### src/rtl/mem_arbiter.sv
// Shares one RAM port between an instruction fetch side and a data side.
// Data wins ties, but a waiting fetch is forced in after STARVE_MAX back-to-back data hits.
module mem_arbiter #(
    parameter int unsigned STARVE_MAX = 4
) (
    input  logic        CLK,
    input  logic        nRST,
    input  logic        iREN,
    input  logic [31:0] iaddr,
    output logic        ihit,
    output logic [31:0] iload,
    input  logic        dREN,
    input  logic        dWEN,
    input  logic [31:0] daddr,
    input  logic [31:0] dstore,
    output logic        dhit,
    output logic [31:0] dload,
    output logic        ramREN,
    output logic        ramWEN,
    output logic [31:0] ramaddr,
    output logic [31:0] ramstore,
    input  logic [31:0] ramload,
    input  logic        ramready
);

    typedef enum logic [1:0] {
        IDLE,
        DGRANT,
        IGRANT
    } state_t;

    state_t     state;
    state_t     next_state;
    logic [3:0] dstreak;
    logic [4:0] streak_inc;
    logic       dreq;
    logic       starve;

    assign dreq       = dREN | dWEN;
    assign iload      = ramload;
    assign dload      = ramload;
    assign streak_inc = {1'b0, dstreak} + 5'd1;
    // True when the data hit completing this cycle uses up the fetch side's patience.
    assign starve     = iREN && (streak_inc >= 5'(STARVE_MAX));

    always_ff @(posedge CLK or negedge nRST) begin
        if (!nRST) begin
            state <= IDLE;
        end else begin
            state <= next_state;
        end
    end

    always_ff @(posedge CLK or negedge nRST) begin
        if (!nRST) begin
            dstreak <= 4'd0;
        end else if (!iREN || ihit) begin
            dstreak <= 4'd0;
        end else if (dhit && (dstreak != 4'hF)) begin
            dstreak <= dstreak + 4'd1;
        end
    end

    always_comb begin
        next_state = state;
        ihit       = 1'b0;
        dhit       = 1'b0;
        ramREN     = 1'b0;
        ramWEN     = 1'b0;
        ramaddr    = 32'h0;
        ramstore   = 32'h0;
        case (state)
            IDLE: begin
                if (dreq) begin
                    next_state = DGRANT;
                end else if (iREN) begin
                    next_state = IGRANT;
                end
            end
            DGRANT: begin
                ramaddr  = daddr;
                ramstore = dstore;
                ramWEN   = dWEN;
                ramREN   = dREN & ~dWEN;
                dhit     = ramready & dreq;
                if (!dreq) begin
                    next_state = IDLE;
                end else if (ramready) begin
                    next_state = starve ? IGRANT : DGRANT;
                end
            end
            IGRANT: begin
                ramaddr = iaddr;
                // Strobe follows the request so a dropped fetch releases the RAM at once.
                ramREN  = iREN;
                ihit    = ramready & iREN;
                if (!iREN) begin
                    next_state = IDLE;
                end else if (ramready) begin
                    next_state = dreq ? DGRANT : IGRANT;
                end
            end
            default: begin
                next_state = IDLE;
            end
        endcase
    end

endmodule

### config.mk
export PLATFORM = asap7
export DESIGN_NAME = mem_arbiter
export DESIGN_NICKNAME = d
export VERILOG_FILES = /design/src/rtl/mem_arbiter.sv
export SDC_FILE = /design/constraint.sdc
export NUM_CORES = 1
export LEC_CHECK = 0
export BUFFER_PORTS_ARGS = -buffer_cell BUFx2_ASAP7_75t_R
export CORE_AREA = 3 3 11 11.2
export CORNER = BC
export CTS_BUF_LIST = BUFx8_ASAP7_75t_R BUFx16f_ASAP7_75t_R
export DETAILED_ROUTE_END_ITERATION = 10
export DIE_AREA = 0 0 14 14.2
export PLACE_DENSITY = 0.94
export SETUP_SLACK_MARGIN = 2.0
export SLEW_MARGIN = 25
export SYNTH_ARGS = -nofsm -noshare
export SYNTH_HDL_FRONTEND = slang
export SYNTH_SLANG_ARGS = --single-unit
### constraint.sdc
# times in ps, capacitances in fF
create_clock -name CLK -period 298 [get_ports CLK]
set_clock_uncertainty 20 [all_clocks]
set_input_delay 14.9 -clock CLK [delete_from_list [all_inputs] [get_ports CLK]]
set_output_delay 14.9 -clock CLK [all_outputs]
set_load 2 [all_outputs]
# ---- Yosys cells after proc, flatten, opt, wreduce, memory -nomap -nowiden
# Index checks and enable logic that the tools add are counted.
dict set report op_classes {
  n_eq_ne 6
  n_mux 17
  reduce_logical 7
  magnitude_cmp 1
  bitwise 5
  addsub 2
}
# cell count
set op_table {}
lappend op_table {{32-bit one-hot mux with 2 select lines} 1}
lappend op_table {{32-bit 2-to-1 mux} 1}
lappend op_table {{2-bit 2-to-1 mux} 8}
lappend op_table {{3-bit != test (second input constant)} 3}
lappend op_table {{4-bit 2-to-1 mux} 2}
lappend op_table {{2-bit one-hot mux with 3 select lines} 1}
lappend op_table {{4-bit by 1-bit adder with 5-bit output (second input constant)} 1}
lappend op_table {{5-bit by 3-bit >= comparator with 1-bit output (second input constant)} 1}
lappend op_table {{4-bit by 1-bit adder with 4-bit output (second input constant)} 1}
lappend op_table {{4-bit != test (second input constant)} 1}
lappend op_table {{1-bit AND} 3}
lappend op_table {{1-bit 2-to-1 mux} 3}
lappend op_table {{3-bit AND reduction} 1}
lappend op_table {{2-bit by 1-bit equality test with 1-bit output (second input constant)} 1}
lappend op_table {{2-bit equality test (second input constant)} 1}
lappend op_table {{1-bit logical AND} 2}
lappend op_table {{2-bit logical NOT} 1}
lappend op_table {{1-bit one-hot mux with 2 select lines} 1}
lappend op_table {{2-bit nonzero test} 1}
lappend op_table {{1-bit logical NOT} 1}
lappend op_table {{1-bit logical OR} 1}
lappend op_table {{1-bit inverter} 1}
lappend op_table {{1-bit OR} 1}
dict set report totals {
  register_bits 6
  elab_cells 40
  in_bits 134
}

# ---- Depth between registers and ports, before layout
# Gate-level depths: netlist (run 1).
dict set report depth {
  depth_word 7
  mapped_depth 6
  depth_no_buf 4
}

# ---- Worst setup path before layout (run 1)
# OpenSTA, ideal clock, no wires.
dict set report synth_path {
  path_kind {flip-flop to output port}
  from {register state[0]}
  to {output port ramaddr[10]}
  setup_slack_ps 121.6
  required_time_ps 263.1
  n_path_buf 1
  arrival_time_ps 141.5
  stages_incl_launch_ff 5
  path_cell_list {DFFASRHQNx1 INVx1 AND2x2 BUFx2 AO22x1}
}
dict set report synth_via {
  elab_chain_cells 2
}
# element line_no
set synth_lines {}
lappend synth_lines {{start: declaration} 32} ;# state_t state;
lappend synth_lines {{start signal: assignment} 50} ;# state <= next_state;
lappend synth_lines {{2-bit equality test / 2-bit by 1-bit equality test with 1-bit output (equally long branches)} 72} ;# case (state)
lappend synth_lines {{32-bit one-hot mux with 2 select lines (*)} 72}
lappend synth_lines {{end: declaration} 20} ;# output logic [31:0] ramaddr,
# Mark *: on every way between the ends. The rest lies on a longest branch, timed or not.

# ---- Worst setup path after layout (run 1)
dict set report layout_path {
  from {register state[1]}
  to {output port ramaddr[4]}
}
# Same word-level chain as after synthesis.

==> reports/qor.yml, run 1 <==
outcome:
  status: "completed"
setup_path:
  required_ps: 263
  crit_cells: 4
  path_delay_family: "flip-flops"
  crit_chain: "INVx4 > AND2x2 > AO22x1 > BUFx2"
  reg2reg_depth: 4
  crit_path_top_delay_cell: "DFFASRHQNx1"
  setup.worst_path.end_class: "primary output"
  worstPathArrival_ps: 206
  critPathBufInv: 2
  path_max_fanout: 32
  max_stage_delay_ps: 68
  crit_type: "flop to primary output"
  start_kind: "flop"
detailed_routing:
  drt_iter0_markers: 33
  post-route-drc-count: 0
  totalWireLength_um: 1040
  m3_length_um: 335
  dr.pass1.iters: 4
  wl_m2_um: 253
  vias: 2196
  drt.antenna.violating_nets: 0
  wl_per_cell_um: 2.92
  route.m4.wl_um: 243
  viasPerCell: 6.19
floorplanning:
  ioPinCount: 266
  die_h_um: 14.2
  dieWidth_um: 14
  num_rows: 29
  die-area_um2: 199
  initial_core_util: 0.296
  core_um2: 62.2
clock_tree:
  clkSinkCount: 6
  cts_tree: "built"
  path_clk_slew_ps: 7
  cts_setup_buffers: 0
  cts_htree_levels: 1
  cts_buffer_depth: 2
  cts.repair.resized: 0
  clkLatencyLatePin_ps: 31
  cts_buffers: 3
  cts_root_buffer: "BUFx8"
finish:
  layout_commonest_cell: "BUFx2"
  layout_common_cells: "178 x BUFx2, 37 x AND3x1, 32 x AO22x1"
  area_growth_pct: 53.4
  nNetsFinal: 433
  seq_area_um2: 2.27
  diodes: 0
  fill_cells: 320
  multiInputGateArea_um2: 9.89
  drive_above_1_share: 0.643
yosys:
  synth_seq_cells: 6
  synthFlopType: "DFFASRHQNx1"
  seq_area_frac_synth: 0.124
  syn-cell-area_um2: 18.4
  async_flop_share: 1.00
  synth.distinct_cells: 20
  yosysWarnings: 1
  syn_area_per_cell_um2: 0.0984
  synth_cells: 187
placed_design:
  dp_slack_ps: 92.4
  dp_hpwl_um: 940
  place_congestion: 0.516
  port-buffer-count: 169
power:
  peakVddDrop_v: 0.00117
  p_leak_uw: 0.0150
  power.density_cell_area_nw_per_um2: 7520
timing:
  max_slew_margin: 0.777
  slew_violations: 0
  rsz0062_at_grt: "false"
  finalSetupTns_ps: 0
  fmax_mhz: 4150
  worstMarginPinSlew_ps: 71.4
  finalCritPeriodShare: 0.808
  hold_violations: 0
  worst_slack_ps: 57.2
  min_period_ps: 241
  setup_viol: 0
global_routing:
  grt_pass1_vias: 2101
  grt_pass1_wl_um: 1380
  overflow: 0
  grt_max_degree: 35
  grt_usage: 0.0582
min_path:
  hold_class: "primary input to flop"
  min_path_cells: 4
flow_run:
  maxCapViolCount: 0
[worst register-to-register path, delay by kind of cell, from the launching register on]
family / cells / stage delay (ps)
AOI/OAI and AO/OA: 1 / 24
buffers and inverters: 1 / 14
DFF: 1 / 68
and+or+nand+nor: 2 / 67
[logic make-up (layout without fill, tap and decap cells)]
logic type | count (synthesis) | after routing | synth area share
AO/OA/AOI/OAI | 42 | 42 | 0.292
flip-flops | 6 | 6 | 0.124
other | 1 | 6 | 0.00238
buffers and inverters | 87 | 192 | 0.337
AND/OR/NAND/NOR | 51 | 51 | 0.246
[sequential cells by signal, indices dropped and copies added (netlist names)]
name	flops
dstreak	4
state	2
[per-layer routing]
metal  share of wire  global-route usage  up-vias
M7                 0                   0        -
M4              0.23              0.0624      154
M2              0.24              0.0860      962
M3              0.32              0.0852      227
M1                 -                   -      814
M5              0.18              0.0587       39
M6             0.013             0.00796        0
[worst paths after layout]
check                            from          to  slack, ps
max                          state[1]  ramaddr[4]         57
min                              iREN  dstreak[3]          2
max reg2reg                  state[1]  dstreak[2]        100
min reg2reg                dstreak[1]  dstreak[1]         32
max in group asynchronous        nRST  dstreak[1]        241
min in group asynchronous        nRST  dstreak[3]          7
[stage by stage]
stage                     cells  hold slack [ps]  instance area [um2]  total power, uW   util
after floorplan             192            -22.0                 18.6              112      -
after global placement      343            -2.94                 27.0              153  0.435
after detailed placement    343            -2.66                 27.0              155  0.435
after CTS                   355             1.17                 28.2              215  0.454
after global routing        355             3.54                 28.2              221  0.454
final                       355             2.03                 28.2              212  0.454
[timing repair]
action | in CTS | in global routing
hold buffers | 9 | 0
setup endpoints to repair | 0 | 0
hold endpoints to repair | 9 | 0
[power breakdown]
group          internal, uW  switching (uW)  leakage, uW
Sequential             21.0            2.27     0.000633
Combinational          73.4            58.0       0.0139
Clock                  45.3            12.3     0.000457
[cell usage after synthesis, types with 2 or more instances]
| cell | n | area share |
|---|---|---|
| INVx1 | 8 | 0.019 |
| DFFASRHQNx1 | 6 | 0.12 |
| OR3x1 | 3 | 0.014 |
| OR4x1 | 2 | 0.011 |
| AND3x1 | 37 | 0.18 |
| OAI21x1 | 2 | 0.013 |
| AO21x1 | 2 | 0.0095 |
| AND2x2 | 3 | 0.014 |
| AO22x1 | 32 | 0.23 |
| NOR2x1 | 4 | 0.019 |
| BUFx2 | 77 | 0.31 |
| OA211x2 | 2 | 0.013 |
| AO32x1 | 2 | 0.013 |
[cell type report]
cell class              instances  area share
inverters                       9      0.0155
flip-flops and latches          6      0.0806
repair buffers                180       0.466
tie cells                       6     0.00930
multi-input cells              93       0.350
well taps                      58      0.0599
clock buffers                   3      0.0186
No activity file was read; power rests on OpenSTA's default activity.
==> inputs of run 2 (changes only) <==
- CORE_AREA: 3 3 11 11.2 -> 3 3 11.1 11.3
- DIE_AREA: 0 0 14 14.2 -> 0 0 14.1 14.3
- PLACE_DENSITY: 0.94 -> 0.93
- clock period: 298 -> 222 ps (I/O delays scaled with it)
==> reports/qor.yml, run 2 (synthesis results as in run 1) <==
floorplanning:
  initial_core_util: 0.292  # was 0.296
  ioPinCount: 266  # unchanged
  dieWidth_um: 14.1  # was 14 um
  die-area_um2: 202  # was 199 um2
  num_rows: 29  # unchanged
  die_h_um: 14.3  # was 14.2 um
  core_um2: 63.0  # was 62.2 um2
setup_path:
  crit_path_top_delay_cell: "DFFASRHQNx1"  # unchanged
  path_max_fanout: 34  # was 32
  setup.worst_path.end_class: "primary output"  # unchanged
  crit_type: "flop to primary output"  # unchanged
  critPathBufInv: 3  # was 2
  crit_chain: "INVx1 > BUFx3 > AND3x1 > BUFx2"  # was INVx4 > AND2x2 > AO22x1 > BUFx2
  worstPathArrival_ps: 186  # was 206 ps
  max_stage_delay_ps: 53  # was 68 ps
  required_ps: 191  # was 263 ps
  path_delay_family: "buffers and inverters"  # was flip-flops
  start_kind: "flop"  # unchanged
placed_design:
  place_congestion: 0.518  # was 0.516
  port-buffer-count: 169  # unchanged
  dp_slack_ps: 39.5  # was 92.4 ps
  dp_hpwl_um: 930  # was 940 um
  placed_cell_area_um2: 27.0  # unchanged
global_routing:
  grt_pass1_vias: 2111  # was 2101
  grt_usage: 0.0567  # was 0.0582
  grt_pass1_wl_um: 1380  # about the same
  overflow: 0  # unchanged
  grt_max_degree: 35  # unchanged
timing:
  min_period_ps: 217
  fmax_mhz: 4600
  finalSetupTns_ps: 0  # unchanged
  worst_slack_ps: 4.82  # was 57.2 ps
  rsz0062_at_grt: "true"  # was false
  finalCritPeriodShare: 0.978
  slew_violations: 0  # unchanged
  hold_violations: 0  # unchanged
  max_slew_margin: 0.778  # was 0.777
  setup_viol: 0  # unchanged
  worstMarginPinSlew_ps: 70.9  # was 71.4 ps
detailed_routing:
  dr.pass1.iters: 4  # unchanged
  wl_per_cell_um: 2.89  # was 2.92 um
  totalWireLength_um: 1030  # was 1040 um
  m3_length_um: 303  # was 335 um
  viasPerCell: 6.13  # was 6.19
  wl_m2_um: 251  # was 253 um
  drt.antenna.violating_nets: 0  # unchanged
  post-route-drc-count: 0  # unchanged
  route.m4.wl_um: 287  # was 243 um
  drt_iter0_markers: 40  # was 33
  vias: 2181  # was 2196
clock_tree:
  cts_buffers: 3  # unchanged
  cts_htree_levels: 1  # unchanged
  clkLatencyLatePin_ps: 31  # about the same
  cts_root_buffer: "BUFx8"  # unchanged
  path_clk_slew_ps: 7  # about the same
  cts_tree: "built"  # unchanged
  cts_buffer_depth: 2  # unchanged
  clkSinkCount: 6  # unchanged
  cts_setup_buffers: 0  # unchanged
finish:
  final_area_um2: 28.4  # was 28.2 um2
  drive_above_1_share: 0.644  # was 0.643
  nNetsFinal: 434  # was 433
  area_growth_pct: 54.4  # was 53.4%
  top_regs: "dstreak x4, state x2"  # unchanged
  layout_commonest_cell: "BUFx2"  # unchanged
  diodes: 0  # unchanged
  layout_common_cells: "179 x BUFx2, 37 x AND3x1, 32 x AO22x1"  # was 178 x BUFx2, 37 x AND3x1, 32 x AO22x1
  final_core_util: 0.451  # was 0.454
  largest_reg_flops: 4  # unchanged
  regMostFlops: "dstreak"  # unchanged
flow_run:
  maxCapViolCount: 0  # unchanged
min_path:
  hold_class: "primary input to primary output"  # was primary input to flop
power:
  peakVddDrop_v: 0.00206  # was 0.00117 V
  power.density_cell_area_nw_per_um2: 10000  # was 7520 nW/um2
  p_leak_uw: 0.0152  # was 0.0150 uW
outcome:
  status: "completed"  # unchanged
## run 2: report_power, final
| group | switching (uW) | internal [uW] |
|---|---|---|
| sequential | 2.91 | 28.2 |
| clock | 17.2 | 60.8 |
| combinational | 77.1 | 99.3 |
## run 2: path summary, 6_finish.rpt
kind                            start          end  slack (ps)  depth (start not counted)
max in group asynchronous        nRST     state[1]         169                          5
max reg2reg                  state[1]   dstreak[2]          42                          4
max                          state[0]  ramstore[1]           5                          4
min                        ramload[8]     dload[8]           2                          0
min reg2reg                dstreak[3]   dstreak[3]          34                          1
min in group asynchronous        nRST   dstreak[3]           3                          5
## run 2: worst register-to-register path, stage delays in order (launching register included)
cell         delay (ps)
DFFASRHQNx1          52
INVx4                12
OR4x2                39
OR3x1                27
OA211x2              24
## run 2: metal layers
layer | track usage | share of wire
M2 | 0.0855 | 0.24
M7 | 0 | 0
M5 | 0.0550 | 0.17
M3 | 0.0743 | 0.29
M4 | 0.0729 | 0.28
M6 | 0.00734 | 0.012
## run 2: metrics by stage
stage          hold WS (ps)  cells  power [uW]
3_5_place_dp          -3.52    343         207
3_3_place_gp          -5.23    343         205
6_report               2.25    356         286
5_1_grt                2.27    356         299
2_1_floorplan         -25.8    192         151
4_1_cts                2.26    356         289
## run 2: final cells by class
| class | count | area [um2] |
|---|---|---|
| multi-input cells | 93 | 10.0 |
| inverters | 9 | 0.437 |
| flip-flops and latches | 6 | 2.27 |
| repair buffers | 181 | 13.2 |
| tie cells | 6 | 0.262 |
| fillers | 332 | 34.6 |
| well taps | 58 | 1.69 |
| clock buffers | 3 | 0.525 |
## run 2: what timing repair did
item | CTS | global route
endpoints found under the setup margin | 0 | 31
resized for setup | 0 | 2
hold buffers | 10 | 0
endpoints found under the hold margin | 10 | 0
==> inputs of run 3 (changes only) <==
- CORE_AREA: 3 3 11.1 11.3 -> 1 1 9.1 9.3
- DIE_AREA: 0 0 14.1 14.3 -> 0 0 10.1 10.3
==> reports/qor.yml, run 3 (synthesis results as in run 1) <==
setup_path:
  setup.worst_path.end_class: "primary output"  # unchanged
  worstPathArrival_ps: 181  # was 186 ps
  start_kind: "flop"  # unchanged
  path_max_fanout: 34  # unchanged
  crit_path_top_delay_cell: "DFFASRHQNx1"  # unchanged
  reg2reg_depth: 4  # unchanged
  max_stage_delay_ps: 53  # about the same
  required_ps: 191  # about the same
  reg2reg_slack_ps: 39  # was 42 ps
  crit_type: "flop to primary output"  # unchanged
  crit_chain: "INVx1 > BUFx4f > AND3x1 > BUFx2"  # was INVx1 > BUFx3 > AND3x1 > BUFx2
detailed_routing:
  route.m4.wl_um: 116  # was 287 um
  totalWireLength_um: 692  # was 1030 um
  vias: 2204  # was 2181
  drt.antenna.violating_nets: 0  # unchanged
  viasPerCell: 6.14  # was 6.13
  wl_per_cell_um: 1.93  # was 2.89 um
  drt_iter0_markers: 27  # was 40
  post-route-drc-count: 0  # unchanged
  maxUsedRoutingLayer: "M6"  # unchanged
  dr.pass1.iters: 4  # unchanged
  wl_m2_um: 203  # was 251 um
  m3_length_um: 255  # was 303 um
clock_tree:
  cts_htree_levels: 1  # unchanged
  path_clk_slew_ps: 7  # about the same
  cts_root_buffer: "BUFx8"  # unchanged
  clkLatencyLatePin_ps: 31  # about the same
  cts_buffer_depth: 2  # unchanged
  cts_tree: "built"  # unchanged
  clkSinkCount: 6  # unchanged
  cts_buffers: 3  # unchanged
  cts_setup_buffers: 0  # unchanged
finish:
  top_regs: "dstreak x4, state x2"  # unchanged
  final_area_um2: 28.6  # was 28.4 um2
  layout_commonest_cell: "BUFx2"  # unchanged
  nNetsFinal: 435  # was 434
  layout_common_cells: "179 x BUFx2, 37 x AND3x1, 32 x AO22x1"  # unchanged
  regMostFlops: "dstreak"  # unchanged
  fill_cells: 338  # was 332
  diodes: 0  # unchanged
  area_growth_pct: 55.4  # was 54.4%
  largest_reg_flops: 4  # unchanged
  drive_above_1_share: 0.645  # was 0.644
  final_core_util: 0.439  # was 0.451
global_routing:
  overflow: 0  # unchanged
  grt_pass1_wl_um: 1010  # was 1380 um
  grt_pass1_vias: 2143  # was 2111
  grt_usage: 0.0745  # was 0.0567
  grt_max_degree: 35  # unchanged
floorplanning:
  num_rows: 30  # was 29
  die_h_um: 10.3  # was 14.3 um
  die-area_um2: 104  # was 202 um2
  core_um2: 65.2  # was 63.0 um2
  dieWidth_um: 10.1  # was 14.1 um
  initial_core_util: 0.282  # was 0.292
  ioPinCount: 266  # unchanged
power:
  p_total_uw: 282  # was 286 uW
  swShare: 0.332  # was 0.340
  p_clk_frac: 0.270  # was 0.273
  pwr-share-comb: 0.620  # was 0.618
  peakVddDrop_v: 0.00217  # was 0.00206 V
  internal_power_uw: 188  # about the same
  p_sw_uw: 93.7  # was 97.2 uW
  pwr-share-seq: 0.110  # was 0.109
  p_leak_uw: 0.0154  # was 0.0152 uW
  power.density_cell_area_nw_per_um2: 9870  # was 10000 nW/um2
flow_run:
  maxCapViolCount: 0  # unchanged
timing:
  setup_viol: 0  # unchanged
  min_period_ps: 212  # was 217 ps
  max_slew_margin: 0.835  # was 0.778
  slew_violations: 0  # unchanged
  hold_violations: 0  # unchanged
  rsz0062_at_grt: "false"  # was true
  fmax_mhz: 4720  # was 4600 MHz
  worstMarginPinSlew_ps: 52.8  # was 70.9 ps
  whs_ps: 2.26  # was 2.25 ps
  finalSetupTns_ps: 0  # unchanged
  finalCritPeriodShare: 0.955  # was 0.978
placed_design:
  port-buffer-count: 169  # unchanged
  place_congestion: 0.603  # was 0.518
  dp_hpwl_um: 606  # was 930 um
  placed_cell_area_um2: 27.2  # was 27.0 um2
outcome:
  status: "completed"  # unchanged
min_path:
  min_path_cells: 0  # unchanged
  hold_class: "primary input to primary output"  # unchanged
run 3: cell count changes in the layout (fill, tap and decap cells not counted):
cell    previous run  this run
BUFx4f             0         1
run 3: final timing paths:
kind	start	to
min reg2reg	dstreak[1]	dstreak[1]
max in group asynchronous	nRST	state[1]
max reg2reg	state[1]	dstreak[2]
max	state[0]	ramstore[4]
min in group asynchronous	nRST	dstreak[1]
min	ramload[19]	dload[19]
run 3: layer usage:
| layer | global-route usage | up-vias |
|---|---|---|
| M1 | - | 818 |
| M2 | 0.141 | 964 |
| M3 | 0.119 | 212 |
| M4 | 0.0426 | 172 |
| M5 | 0.0592 | 38 |
| M6 | 0.0212 | 0 |
| M7 | 0 | - |
run 3: final cells by class:
cell class / count / area, um2 / area share
repair buffers: 182 / 13.3 / 0.467
flip-flops and latches: 6 / 2.27 / 0.0796
tie cells: 6 / 0.262 / 0.00918
clock buffers: 3 / 0.525 / 0.0184
inverters: 9 / 0.437 / 0.0153
well taps: 60 / 1.75 / 0.0612
multi-input cells: 93 / 10.0 / 0.350
run 3: timing repair:
item                                   in CTS  in global routing
resized for setup                           0                  3
hold buffers                               10                  0
endpoints found under the hold margin       9                  0
setup endpoints to repair                   0                 29
run 3: through the flow:
step           setup WS [ps]  cells
2_1_floorplan           49.4    192
3_3_place_gp            41.8    346
3_5_place_dp            38.1    346
4_1_cts                 5.18    359
5_1_grt                 5.27    359
6_report                10.0    359
run 3: worst max-delay path, delay by kind of cell (launching register included):
| kind | cells | cell delay [ps] |
|---|---|---|
| and+or+nand+nor | 1 | 26 |
| buffers and inverters | 3 | 62 |
| DFF | 1 | 53 |
run 3: power by group through the flow:
stage	registers [uW]	clock network [uW]	logic, uW
global placement	31.2	0	169
detailed placement	31.3	0	171
floorplan	30.9	0	120
finish	31.1	76.2	175
global route	31.2	79.1	182
CTS	30.9	77.3	175
